===== src/rtl/alu_cap_pkg.sv =====
// Shared definitions for the ALU result capture path: FSM state encoding
// and the layout of a captured word {CF, GZ, res}.
package alu_cap_pkg;

  typedef enum logic [1:0] {
    IDLE    = 2'd0,
    ARMED   = 2'd1,
    CAPTURE = 2'd2,
    DONE    = 2'd3
  } state_t;

  localparam int RES_W  = 7;
  localparam int WORD_W = 9;
  localparam int CF_BIT = 8;
  localparam int GZ_BIT = 7;

endpackage


===== src/rtl/sync_fifo.sv =====
// Small single-clock FIFO. The head word is driven straight from the
// storage array so a word written on one edge is readable the next cycle.
// A push into a full FIFO is accepted only when a pop frees a slot on the
// same edge; a pop on an empty FIFO is ignored.
module sync_fifo #(
  parameter int WIDTH = 9,
  parameter int DEPTH = 4
) (
  input  logic             clk,
  input  logic             rst,
  input  logic             push,
  input  logic             pop,
  input  logic [WIDTH-1:0] din,
  output logic [WIDTH-1:0] dout,
  output logic             full,
  output logic             empty
);

  localparam int AW = $clog2(DEPTH);
  localparam logic [AW:0] DEPTH_V = (AW+1)'(DEPTH);

  logic [WIDTH-1:0] mem [DEPTH];
  logic [AW-1:0]    wr_ptr_reg;
  logic [AW-1:0]    rd_ptr_reg;
  logic [AW:0]      count_reg;
  logic             push_ok;
  logic             pop_ok;

  assign empty   = (count_reg == '0);
  assign full    = (count_reg == DEPTH_V);
  assign pop_ok  = pop && !empty;
  assign push_ok = push && (!full || pop_ok);
  assign dout    = empty ? '0 : mem[rd_ptr_reg];

  // Pointer and occupancy bookkeeping; pointers wrap naturally at DEPTH.
  always_ff @(posedge clk or posedge rst) begin
    if (rst) begin
      wr_ptr_reg <= '0;
      rd_ptr_reg <= '0;
      count_reg  <= '0;
    end else begin
      if (push_ok) wr_ptr_reg <= wr_ptr_reg + AW'(1);
      if (pop_ok)  rd_ptr_reg <= rd_ptr_reg + AW'(1);
      case ({push_ok, pop_ok})
        2'b10:   count_reg <= count_reg + (AW+1)'(1);
        2'b01:   count_reg <= count_reg - (AW+1)'(1);
        default: count_reg <= count_reg;
      endcase
    end
  end

  // Storage write; contents need no reset because occupancy gates reads.
  always_ff @(posedge clk) begin
    if (push_ok) mem[wr_ptr_reg] <= din;
  end

endmodule


===== src/rtl/alu_result_capture.sv =====
// Observation path for the ALU result stream. A start pulse arms a window
// of CAP_LEN samples; each sample is queued for a valid/ready reader and
// tallied into saturating CF/GZ counters. Samples that find the queue full
// are still counted but dropped, which latches the sticky overflow flag.
module alu_result_capture
  import alu_cap_pkg::*;
#(
  parameter int DEPTH   = 4,
  parameter int CAP_LEN = 8,
  parameter int CNT_W   = 8
) (
  input  logic              clk,
  input  logic              rst,
  input  logic              start,
  input  logic              res_valid,
  input  logic [6:0]        res,
  input  logic              CF,
  input  logic              GZ,
  output logic              rd_valid,
  input  logic              rd_ready,
  output logic [8:0]        rd_data,
  output logic [CNT_W-1:0]  cf_cnt,
  output logic [CNT_W-1:0]  gz_cnt,
  output logic              overflow,
  output logic              busy,
  output logic              done
);

  localparam logic [7:0]       CAP_LEN_V = 8'(CAP_LEN);
  localparam logic [CNT_W-1:0] CNT_MAX   = '1;

  state_t             state_reg;
  state_t             state_next;
  logic [7:0]         sample_cnt_reg;
  logic [7:0]         sample_cnt_inc;
  logic [CNT_W-1:0]   cf_cnt_reg;
  logic [CNT_W-1:0]   gz_cnt_reg;
  logic               overflow_reg;
  logic               sampling;
  logic               start_accept;
  logic               pop_fire;
  logic               fifo_full;
  logic               fifo_empty;
  logic [WORD_W-1:0]  word;

  assign sampling       = ((state_reg == ARMED) || (state_reg == CAPTURE)) && res_valid;
  assign start_accept   = (state_reg == IDLE) && start;
  assign pop_fire       = rd_valid && rd_ready;
  assign sample_cnt_inc = sample_cnt_reg + 8'd1;
  assign rd_valid       = !fifo_empty;
  assign cf_cnt         = cf_cnt_reg;
  assign gz_cnt         = gz_cnt_reg;
  assign overflow       = overflow_reg;

  // Pack the captured word from the package field positions.
  always_comb begin
    word                = '0;
    word[CF_BIT]        = CF;
    word[GZ_BIT]        = GZ;
    word[RES_W-1:0]     = res;
  end

  sync_fifo #(
    .WIDTH (WORD_W),
    .DEPTH (DEPTH)
  ) u_fifo (
    .clk   (clk),
    .rst   (rst),
    .push  (sampling),
    .pop   (pop_fire),
    .din   (word),
    .dout  (rd_data),
    .full  (fifo_full),
    .empty (fifo_empty)
  );

  // State register.
  always_ff @(posedge clk or posedge rst) begin
    if (rst) state_reg <= IDLE;
    else     state_reg <= state_next;
  end

  // Next-state and status outputs; the window ends on the CAP_LEN-th sample.
  always_comb begin
    state_next = state_reg;
    busy       = 1'b0;
    done       = 1'b0;
    case (state_reg)
      IDLE: begin
        if (start) state_next = ARMED;
      end
      ARMED, CAPTURE: begin
        busy = 1'b1;
        if (res_valid)
          state_next = (sample_cnt_inc == CAP_LEN_V) ? DONE : CAPTURE;
      end
      DONE: begin
        done       = 1'b1;
        state_next = IDLE;
      end
      default: state_next = IDLE;
    endcase
  end

  // Window statistics: cleared on an accepted start, updated per sample.
  always_ff @(posedge clk or posedge rst) begin
    if (rst) begin
      sample_cnt_reg <= '0;
      cf_cnt_reg     <= '0;
      gz_cnt_reg     <= '0;
      overflow_reg   <= 1'b0;
    end else if (start_accept) begin
      sample_cnt_reg <= '0;
      cf_cnt_reg     <= '0;
      gz_cnt_reg     <= '0;
      overflow_reg   <= 1'b0;
    end else if (sampling) begin
      sample_cnt_reg <= sample_cnt_inc;
      if (CF && (cf_cnt_reg != CNT_MAX)) cf_cnt_reg <= cf_cnt_reg + CNT_W'(1);
      if (GZ && (gz_cnt_reg != CNT_MAX)) gz_cnt_reg <= gz_cnt_reg + CNT_W'(1);
      if (fifo_full && !pop_fire) overflow_reg <= 1'b1;
    end
  end

endmodule


===== config.mk =====
export PLATFORM = ihp-sg13g2
export DESIGN_NAME = alu_result_capture
export DESIGN_NICKNAME = d
export VERILOG_FILES = /design/src/rtl/alu_cap_pkg.sv /design/src/rtl/sync_fifo.sv /design/src/rtl/alu_result_capture.sv
export SDC_FILE = /design/constraint.sdc
export NUM_CORES = 1
export LEC_CHECK = 0
export BUFFER_PORTS_ARGS = -buffer_cell sg13g2_buf_2
export CAP_MARGIN = 20
export CORE_MARGIN = 22
export CORE_UTILIZATION = 62
export DETAILED_ROUTE_END_ITERATION = 16
export PLACE_DENSITY = 0.9
export SLEW_MARGIN = 20
export SYNTH_ARGS = -nofsm -noshare
export SYNTH_HDL_FRONTEND = slang
export SYNTH_HIERARCHICAL = 1
export SYNTH_SLANG_ARGS = --single-unit

===== constraint.sdc =====
create_clock -name clk -period 2.47 [get_ports clk]
set_input_delay 0.1235 -clock clk [delete_from_list [all_inputs] [get_ports clk]]
set_output_delay 0.1235 -clock clk [all_outputs]
set_load 0.01 [all_outputs]

After elaboration in Yosys (flattened, before gate mapping) --
Memories as Yosys holds them, arrays and structs flattened. Cells that the tools add are included.
Storage, ports and cells: bits in registers 34, bits in writable memories 36, word-level logic and storage cells 73, memories kept 1
Memories:
- u_fifo.mem | words 4, bits a word 9, rd ports 1, clocked after Yosys merged registers in 0, wr ports 1, RTL line sync_fifo.sv:22 | logic [WIDTH-1:0] mem [DEPTH];
Operators by class: add/sub/neg operators 7, equality and inequality tests 11, muxes and demuxes 21, reduce and logical (&&, ||, !) cells 25
Operators with widths (number):
- 8-bit two-way mux | 8
- 8-bit by 1-bit adder with 8-bit output, second input constant | 3
- 8-bit inequality test, second input constant | 2
- 2-bit nonzero test | 5
- 9-bit two-way mux | 1
- 8-bit by 4-bit == test with 1-bit output, second input constant | 1
- 1-bit logical AND | 8
- 1-bit two-way mux | 8
- 2-bit AND reduction | 4
- 2-bit == test, second input constant | 3
- 2-bit one-hot mux with 3 select lines | 1
- 3-bit one-hot mux with 2 select lines | 1
- 2-bit by 1-bit adder with 2-bit output, second input constant | 2
- 2-bit by 1-bit == test with 1-bit output, second input constant | 2
- 2-bit two-way mux | 2
- 2-bit inequality test, second input constant | 2
- 3-bit by 1-bit adder with 3-bit output, second input constant | 1
- 3-bit == test, second input constant | 1
- 1-bit zero test | 3
- 3-bit zero test | 1
- 3-bit by 1-bit subtractor with 3-bit output, second input constant | 1
- 2-bit zero test | 1
- 1-bit logical OR | 2
- 2-bit OR reduction | 1

Longest topological paths before layout --
Gate-level depths: netlist (run 1).
word-level depth 8, gate-level depth with buffers 9, depth with buffers taken out 7

Modules after synthesis --
The synthesis (run 1) kept the hierarchy.
By module, submodules not included:
- sync_fifo | instances 1, cells each 145, area each 3723.1 sq um
- alu_result_capture | instances 1, cells each 158, area each 2636.2 sq um

Worst setup path after synthesis (run 1) --
Ideal clock, no wire load.
path type reg2reg, start point reg state_reg[1], end point mem u_fifo.mem[3][0], library setup time 122 ps, arrival time 1349 ps, data required time 2348 ps, setup slack 999 ps, cell stages (with the launch flop) 9, clock period less this slack 1471 ps, path through dfrbpq_1 -> buf_8 -> xor2_1 -> nand2_2 -> inv_2 -> buf_2 -> and4_1 -> buf_8 -> mux2_1
On the way: cells in the longest elaborated chain, start to end 6, elaborated cells between the ends (all ways) 7, classes of those cells 2 x eq/ne; 2 x mux; 3 x reduce/logical
Ends and longest elaborated chain:
- start, declared | RTL line alu_result_capture.sv:32 | state_t state_reg;
- start signal, assigned | RTL line alu_result_capture.sv:80 | else state_reg <= state_next;
- 2-bit by 1-bit == test with 1-bit output / 2-bit == test (equally long branches) | RTL line alu_result_capture.sv:46 | assign sampling = ((state_reg == ARMED) || (state_reg == CAPTURE)) && res_valid;
- 1-bit logical OR (*) | RTL line alu_result_capture.sv:46
- 1-bit logical AND (*) | RTL line alu_result_capture.sv:46
- via sampling | RTL line alu_result_capture.sv:39 | logic sampling;
- 1-bit logical AND (*) | RTL line sync_fifo.sv:32 | assign push_ok = push && (!full || pop_ok);
- 1-bit two-way mux (*) | RTL line sync_fifo.sv:54 | if (push_ok) mem[wr_ptr_reg] <= din;
- 1-bit two-way mux (implied by the code) (*) | RTL line sync_fifo.sv:54
- end, declared | RTL line sync_fifo.sv:22
Mark *: on every way through the listed nets, which the timed path passes. The rest lies on a longest branch.

Final worst setup path (run 1) --
start point reg u_fifo.count_reg[2], end point mem u_fifo.mem[0][5]
On the way: cells in the longest elaborated chain, start to end 8, elaborated cells between the ends (all ways) 10, classes of those cells 1 x eq/ne; 2 x mux; 7 x reduce/logical
Ends and longest elaborated chain:
- start, declared | RTL line sync_fifo.sv:25 | logic [AW:0] count_reg;
- start signal, assigned | RTL line sync_fifo.sv:45 | 2'b10: count_reg <= count_reg + (AW+1)'(1);
- start signal, assigned | RTL line sync_fifo.sv:46 | 2'b01: count_reg <= count_reg - (AW+1)'(1);
- start signal, assigned | RTL line sync_fifo.sv:47 | default: count_reg <= count_reg;
- 3-bit zero test | RTL line sync_fifo.sv:29 | assign empty = (count_reg == '0);
- via fifo_empty | RTL line alu_result_capture.sv:43 | logic fifo_empty;
- 1-bit zero test | RTL line alu_result_capture.sv:50 | assign rd_valid = !fifo_empty;
- 1-bit logical AND | RTL line alu_result_capture.sv:48 | assign pop_fire = rd_valid && rd_ready;
- via pop_fire | RTL line alu_result_capture.sv:41 | logic pop_fire;
- 1-bit logical AND | RTL line sync_fifo.sv:31 | assign pop_ok = pop && !empty;
- 1-bit logical OR | RTL line sync_fifo.sv:32
- 1-bit logical AND | RTL line sync_fifo.sv:32
- 1-bit two-way mux | RTL line sync_fifo.sv:54
- 1-bit two-way mux (implied by the code) | RTL line sync_fifo.sv:54
The timed path passes the listed nets, and every way through them passes these cells.

==> flow_metrics.tcl, run 1 <==
set metrics [dict create \
    outcome "finished, violations left" \
    violations "fanout limit" \
    post_drt_wl_per_cell_um 26.5 \
    final-hold-violation-count 0 \
    drcViolationCount 0 \
    final_net_count 425 \
    drv_fanout 1 \
    skew_ns 0.0114 \
    taps 0 \
    antenna_found_initial 0 \
    layout_commonest_cell "dfrbpq_1" \
    ant_nets 0 \
    yosys.area.top_type "dfrbpq_1" \
    drive_gt1_share_pct 15.0 \
    dp_hpwl_um 8380 \
    ctsResizeCount 0 \
    grt_usage_pct 7.40 \
    synthCells 303 \
    ir_drop_mv 7.15 \
    largest_reg_flops 36 \
    grt_pass1_wl_um 17800 \
    wl_metal3_um 4420 \
    min_to "u_fifo/mem[2][1]$_DFFE_PP_" \
    dr.first_iter.drc_count 221 \
    end_kind "register" \
    tns_ns 0 \
    yosys_warnings 4 \
    overflow 0 \
    syn_area_um2 6360 \
    port_buffers 42 \
    fmax_mhz 623 \
    worst_pin_slew_ns 0.394 \
    die_area_um2 21100 \
    synth_cell_type_count 33 \
    power_density_nw_per_um2 578 \
    cp_max_fo 7 \
    finalWirelength_um 11100 \
    dr_total_vias 2609 \
    clk_path_buf_depth 2 \
    insertion_delay_ns 0.34 \
    period_needed_ns 1.61 \
    root_buffer "buf_4" \
    r2r-end "u_fifo/mem[0][5]$_DFFE_PP_" \
    num_rows 26 \
    hp-class "input port to register" \
    synth_top_area_share_pct 53.9 \
    htree_levels 4 \
    critPathRequiredTime_ns 2.68 \
    ys_seq_area_share_pct 53.9 \
    cts_buffers 17 \
    wl_metal2_um 6230 \
    final_cell_mix "dfrbpq_1, buf_2, mux2_1, tiehi, inv_1" \
    critPathLaunchType "register" \
    syn_to_final_growth_pct 17.4 \
    ff2ff_path_depth 6 \
    dp.cells 385 \
    dr_wl_metal4_um 449 \
    setup_viol 0 \
    io_pins 43 \
    hp-start "res[1]" \
    viasPerCell 6.23 \
    postCtsSetupBuffers 0 \
    grt_pass1_vias 2711 \
    critPathKind "register to register" \
    die_w_um 145 \
    core_um2 9910 \
    start_util_pct 64.2 \
    regMostFlops "u_fifo/mem" \
    firstDrtPassIters 4 \
    ys_ff_latch 70 \
    slew_violations 0 \
    path_clk_slew_ns 0.03 \
    die_h_um 145 \
    post-route-period-util_pct 65.0 \
    cts.sinks 70 \
    maxCapViolations 0 \
    r2r_setup_slack_ns 0.86 \
    ys_top_cells_by_area "dfrbpq_1, mux2_1, mux4_1" \
    finalNonFillerCells 419 \
    cts_tree "built" \
    p_leak_uw 0.199 \
    grt_max_degree 17 \
    grt_setup_unrepaired "no" \
    maxSlewHeadroom_pct 84.3 \
    crit_arrival_ns 1.82 \
    gp_congestion 0.512 \
    holdPathStages 2 \
    diodes 0 \
    worstReg2RegStart "u_fifo/count_reg[2]$_DFFE_PP0P_" \
    postSynthAreaPerCell_um2 21.0 \
]
==> cells in the mapped netlist (all sizes together) <==
master,n
nor2,18
buf,14
and2,5
nand2,14
a22oi,2
mux2,41
and3,4
nand4,8
nor2b,12
nand3b,3
and4,11
or4,1
a21o,1
nand2b,5
dfrbpq,70
tiehi,1
a21oi,14
o21ai,12
a221oi,3
nor4,1
inv,19
xor2,6
nor3,9
nand3,13
or3,1
mux4,9
xnor2,6
==> critical path, cell delays in order (launching register included) <==
cell and delay (ns):
dfrbpq_1 0.23, nor3_1 0.34, nor2b_1 0.11, or3_2 0.23
nand4_1 0.14, buf_1 0.22, mux2_1 0.21
==> logic make-up after synthesis <==
logic type / synth area share, %
compound gates: 4.93
mux: 17.1
flops: 53.9
other cells: 0.114
simple gates: 16.0
buf+inv: 5.22
xor+xnor: 2.74
==> worst max-delay path by stage <==
stage | from | end | slack, ns | depth (start not counted)
after floorplan | state_reg[1]$_DFFE_PP0P_ | u_fifo/mem[3][0]$_DFFE_PP_ | 1.0 | 8
after global placement | u_fifo/count_reg[2]$_DFFE_PP0P_ | u_fifo/mem[0][5]$_DFFE_PP_ | 0.94 | 6
after detailed placement | u_fifo/count_reg[2]$_DFFE_PP0P_ | u_fifo/mem[0][5]$_DFFE_PP_ | 0.91 | 6
after CTS | u_fifo/rd_ptr_reg[0]$_DFFE_PP0P_ | rd_data[8] | 0.85 | 4
after global routing | u_fifo/count_reg[2]$_DFFE_PP0P_ | u_fifo/mem[0][1]$_DFFE_PP_ | 0.71 | 6
final | u_fifo/count_reg[2]$_DFFE_PP0P_ | u_fifo/mem[0][5]$_DFFE_PP_ | 0.86 | 6
==> where the power goes <==
part | internal (µW) | switching, µW | total, µW
clock network | 500 | 311 | 811
registers | 2110 | 208 | 2320
logic | 675 | 509 | 1180
==> what timing repair did <==
item,4_1_cts,5_1_grt
hold buffers,4,3
hold endpoints to repair,8,5
endpoints found under the setup margin,0,0
==> final cells by class <==
cell class	count	area [µm²]
Timing Repair Buffer	68	633
Inverter	19	105
Multi-Input combinational cell	199	2590
Clock buffer	17	392
Sequential cell	70	3430
Tie cell	36	261
Clock inverter	10	54.4
Fill cell	424	2440
==> layer usage <==
| metal | track usage (%) | vias up | part of all wire (%) |
|---|---|---|---|
| Metal1 | - | 1336 | - |
| Metal2 | 20.2 | 1178 | 56 |
| Metal4 | 0.153 | 0 | 4.0 |
| Metal3 | 10.5 | 95 | 40 |
| Metal5 | 0 | - | 0 |
==> per-stage QoR <==
stage / total power [µW] / cell area [µm²] / hold slack, ns / setup slack, ns / utilization (%)
finish: 4310 / 7470 / 0.00976 / 0.865 / 75.4
global route: 4500 / 7470 / 0.00215 / 0.713 / 75.4
CTS: 4330 / 7420 / 0.000109 / 0.849 / 74.9
detailed placement: 3510 / 6910 / 0.283 / 0.910 / 69.7
global placement: 3440 / 6910 / 0.279 / 0.938 / 69.7
floorplan: 3180 / 6610 / 0.205 / 0.999 / -
Power figures use the tool's default switching activity.
==> inputs of run 2 (changes only) <==
--- a/config.mk
+++ b/config.mk
@@ -5,12 +5,13 @@
 export SDC_FILE = /design/constraint.sdc
 export NUM_CORES = 1
 export LEC_CHECK = 0
+export ABC_AREA = 1
 export BUFFER_PORTS_ARGS = -buffer_cell sg13g2_buf_2
 export CAP_MARGIN = 20
 export CORE_MARGIN = 22
-export CORE_UTILIZATION = 62
+export CORE_UTILIZATION = 58
 export DETAILED_ROUTE_END_ITERATION = 16
-export PLACE_DENSITY = 0.9
+export PLACE_DENSITY = 0.85
 export SLEW_MARGIN = 20
 export SYNTH_ARGS = -nofsm -noshare
 export SYNTH_HDL_FRONTEND = slang
==> constraint.sdc (replaced) <==
create_clock -name clk -period 1.7 [get_ports clk]
set_input_delay 0.085 -clock clk [delete_from_list [all_inputs] [get_ports clk]]
set_output_delay 0.085 -clock clk [all_outputs]
set_load 0.01 [all_outputs]
==> flow_metrics.tcl, run 2 <==
set metrics [dict create \
    insertion_delay_ns 0.33 \
    critPathKind "register to output pin" \
    viasPerCell 5.80 \
    power_density_nw_per_um2 793 \
    post-route-period-util_pct 90.6 \
    taps 0 \
    synthFlopType "dfrbpq_1" \
    yosysMostFrequentCell "nand2_1" \
    fmax_mhz 649 \
    grt_usage_pct 7.32 \
    grt_setup_unrepaired "no" \
    dr_wl_metal4_um 452 \
    total_power_uw 6050 \
    finalWirelength_um 11400 \
    ctsResizeCount 0 \
    regMostFlops "u_fifo/mem" \
    drive_gt1_share_pct 13.2 \
    dr.first_iter.drc_count 204 \
    dp.cells 511 \
    yosys_warnings 4 \
    worst_pin_slew_ns 0.298 \
    setup_viol 0 \
    ir_drop_mv 10.0 \
    wl_metal3_um 4720 \
    layout_commonest_cell "nand2_1" \
    final_net_count 552 \
    firstDrtPassIters 5 \
    wl_metal2_um 6200 \
    hp-class "input port to register" \
    drv_fanout 1 \
    port_buffers 42 \
    synthCells 421 \
    grt_pass1_vias 2973 \
    cts.sinks 70 \
    largest_reg_flops 36 \
    finalNonFillerCells 546 \
    ys_top_cells_by_area "dfrbpq_1, nand2_1, o21ai_1" \
    crit_arrival_ns 1.46 \
    syn_area_um2 6410 \
    ant_nets 0 \
    syn_to_final_growth_pct 19.2 \
    outcome "finished, violations left" \
    synth_top_area_share_pct 53.5 \
    violations "fanout limit" \
    root_buffer "buf_4" \
    io_pins 43 \
    gp_congestion 0.498 \
    dr_total_vias 3165 \
    die_area_um2 22200 \
    start_util_pct 60.0 \
    final_cell_mix "nand2_1, dfrbpq_1, inv_1, o21ai_1, buf_2" \
    drcViolationCount 0 \
    path_clk_slew_ns 0.03 \
    clk_path_buf_depth 2 \
    cp_max_fo 8 \
    slew_violations 0 \
    critPathRequiredTime_ns 1.62 \
    seqCellArea_um2 3430 \
    diodes 0 \
    nFillCells 458 \
    overflow 0 \
    period_needed_ns 1.54 \
    critPathLaunchType "register" \
    post_drt_wl_per_cell_um 20.8 \
    final-hold-violation-count 0 \
    p_leak_uw 0.244 \
    postSynthAreaPerCell_um2 15.2 \
    die_h_um 149 \
    maxCapViolations 0 \
    tns_ns 0 \
    multi_input_area_um2 2490 \
    cts_buffers 17 \
    dp_hpwl_um 8440 \
    htree_levels 4 \
    end_kind "output pin" \
    maxSlewHeadroom_pct 88.1 \
    ys_seq_area_share_pct 53.5 \
    ys_ff_latch 70 \
    antenna_found_initial 0 \
    synth_common_cells "nand2_1, dfrbpq_1, o21ai_1" \
    num_rows 27 \
    cts_tree "built" \
    grt_max_degree 17 \
    core_um2 10700 \
    yosys.area.top_type "dfrbpq_1" \
    synth_cell_type_count 29 \
    skew_ns 0.00279 \
    die_w_um 149 \
    grt_pass1_wl_um 18200 \
]
## run 2: cell count changes in the layout (fill, tap and decap cells not counted), moves of 9 or more
cell / before / now
mux4_1: 9 / 0
inv_1: 28 / 63
and4_1: 11 / 0
nand3_1: 13 / 28
nand2_1: 13 / 71
nand2b_1: 4 / 20
a21oi_1: 14 / 28
mux2_1: 41 / 0
o21ai_1: 12 / 56
## run 2: stage by stage
step                hold slack, ns  setup WS, ns  area (µm²)  utilization [%]
floorplan                    0.201         0.373        6660                -
global placement             0.270         0.387        7060             66.1
detailed placement           0.275         0.301        7060             66.1
CTS                       0.000321         0.149        7640             71.5
global route               0.00370        0.0109        7640             71.5
finish                      0.0285         0.159        7640             71.5
## run 2: layer usage
layer	vias to the layer above	global-route usage [%]	share of wire [%]
Metal1	1629	-	-
Metal2	1437	20.1	55
Metal3	99	10.4	41
Metal4	0	0	4.0
Metal5	-	0	0
## run 2: layout make-up
cell class / count / area share [%]
multi-input combinational: 283 / 32.6
clock buffer: 17 / 5.13
clock inverter: 10 / 0.713
sequential: 70 / 44.9
timing repair buffer: 76 / 9.22
tie: 36 / 3.42
inverter: 54 / 4.02
## run 2: path summary, 6_finish.rpt
kind,start,to,slack [ns],cells past startpoint
worst max-delay path,u_fifo/rd_ptr_reg[0]$_DFFE_PP0P_,rd_data[0],0.16,7
worst min-delay path,res[3],u_fifo/mem[1][3]$_DFFE_PP_,0.03,3
worst max register to register,u_fifo/count_reg[0]$_DFFE_PP0P_,u_fifo/mem[0][2]$_DFFE_PP_,0.29,9
worst min register to register,u_fifo/wr_ptr_reg[0]$_DFFE_PP0P_,u_fifo/wr_ptr_reg[0]$_DFFE_PP0P_,0.29,1
max in group asynchronous,rst,gz_cnt[6]$_DFFE_PP0P_,1.25,3
min in group asynchronous,rst,u_fifo/count_reg[1]$_DFFE_PP0P_,0.14,2
## run 2: critical path: stages, from the launching register on
cell      delay, ns
dfrbpq_1       0.26
inv_1          0.18
buf_2          0.16
buf_1          0.16
a21oi_1        0.11
o21ai_1        0.07
a21oi_1        0.09
buf_2          0.10
## run 2: what timing repair did
action	in CTS	in global routing
hold buffers	8	0
setup buffers	0	0
endpoints found under the hold margin	23	0
## run 2: cell families after synthesis
logic type             synth area share [%]
AO/OA/AOI/OAI                          12.1
XOR/XNOR                               1.81
AND/OR/NAND/NOR                        24.9
flip-flops                             53.5
other                                 0.113
buffers and inverters                  7.53
## run 2: power by group
group	switching (µW)	total (µW)	internal [µW]
Clock	454	1180	726
Combinational	938	1600	666
Sequential	246	3270	3020
Total	1640	6050	4410
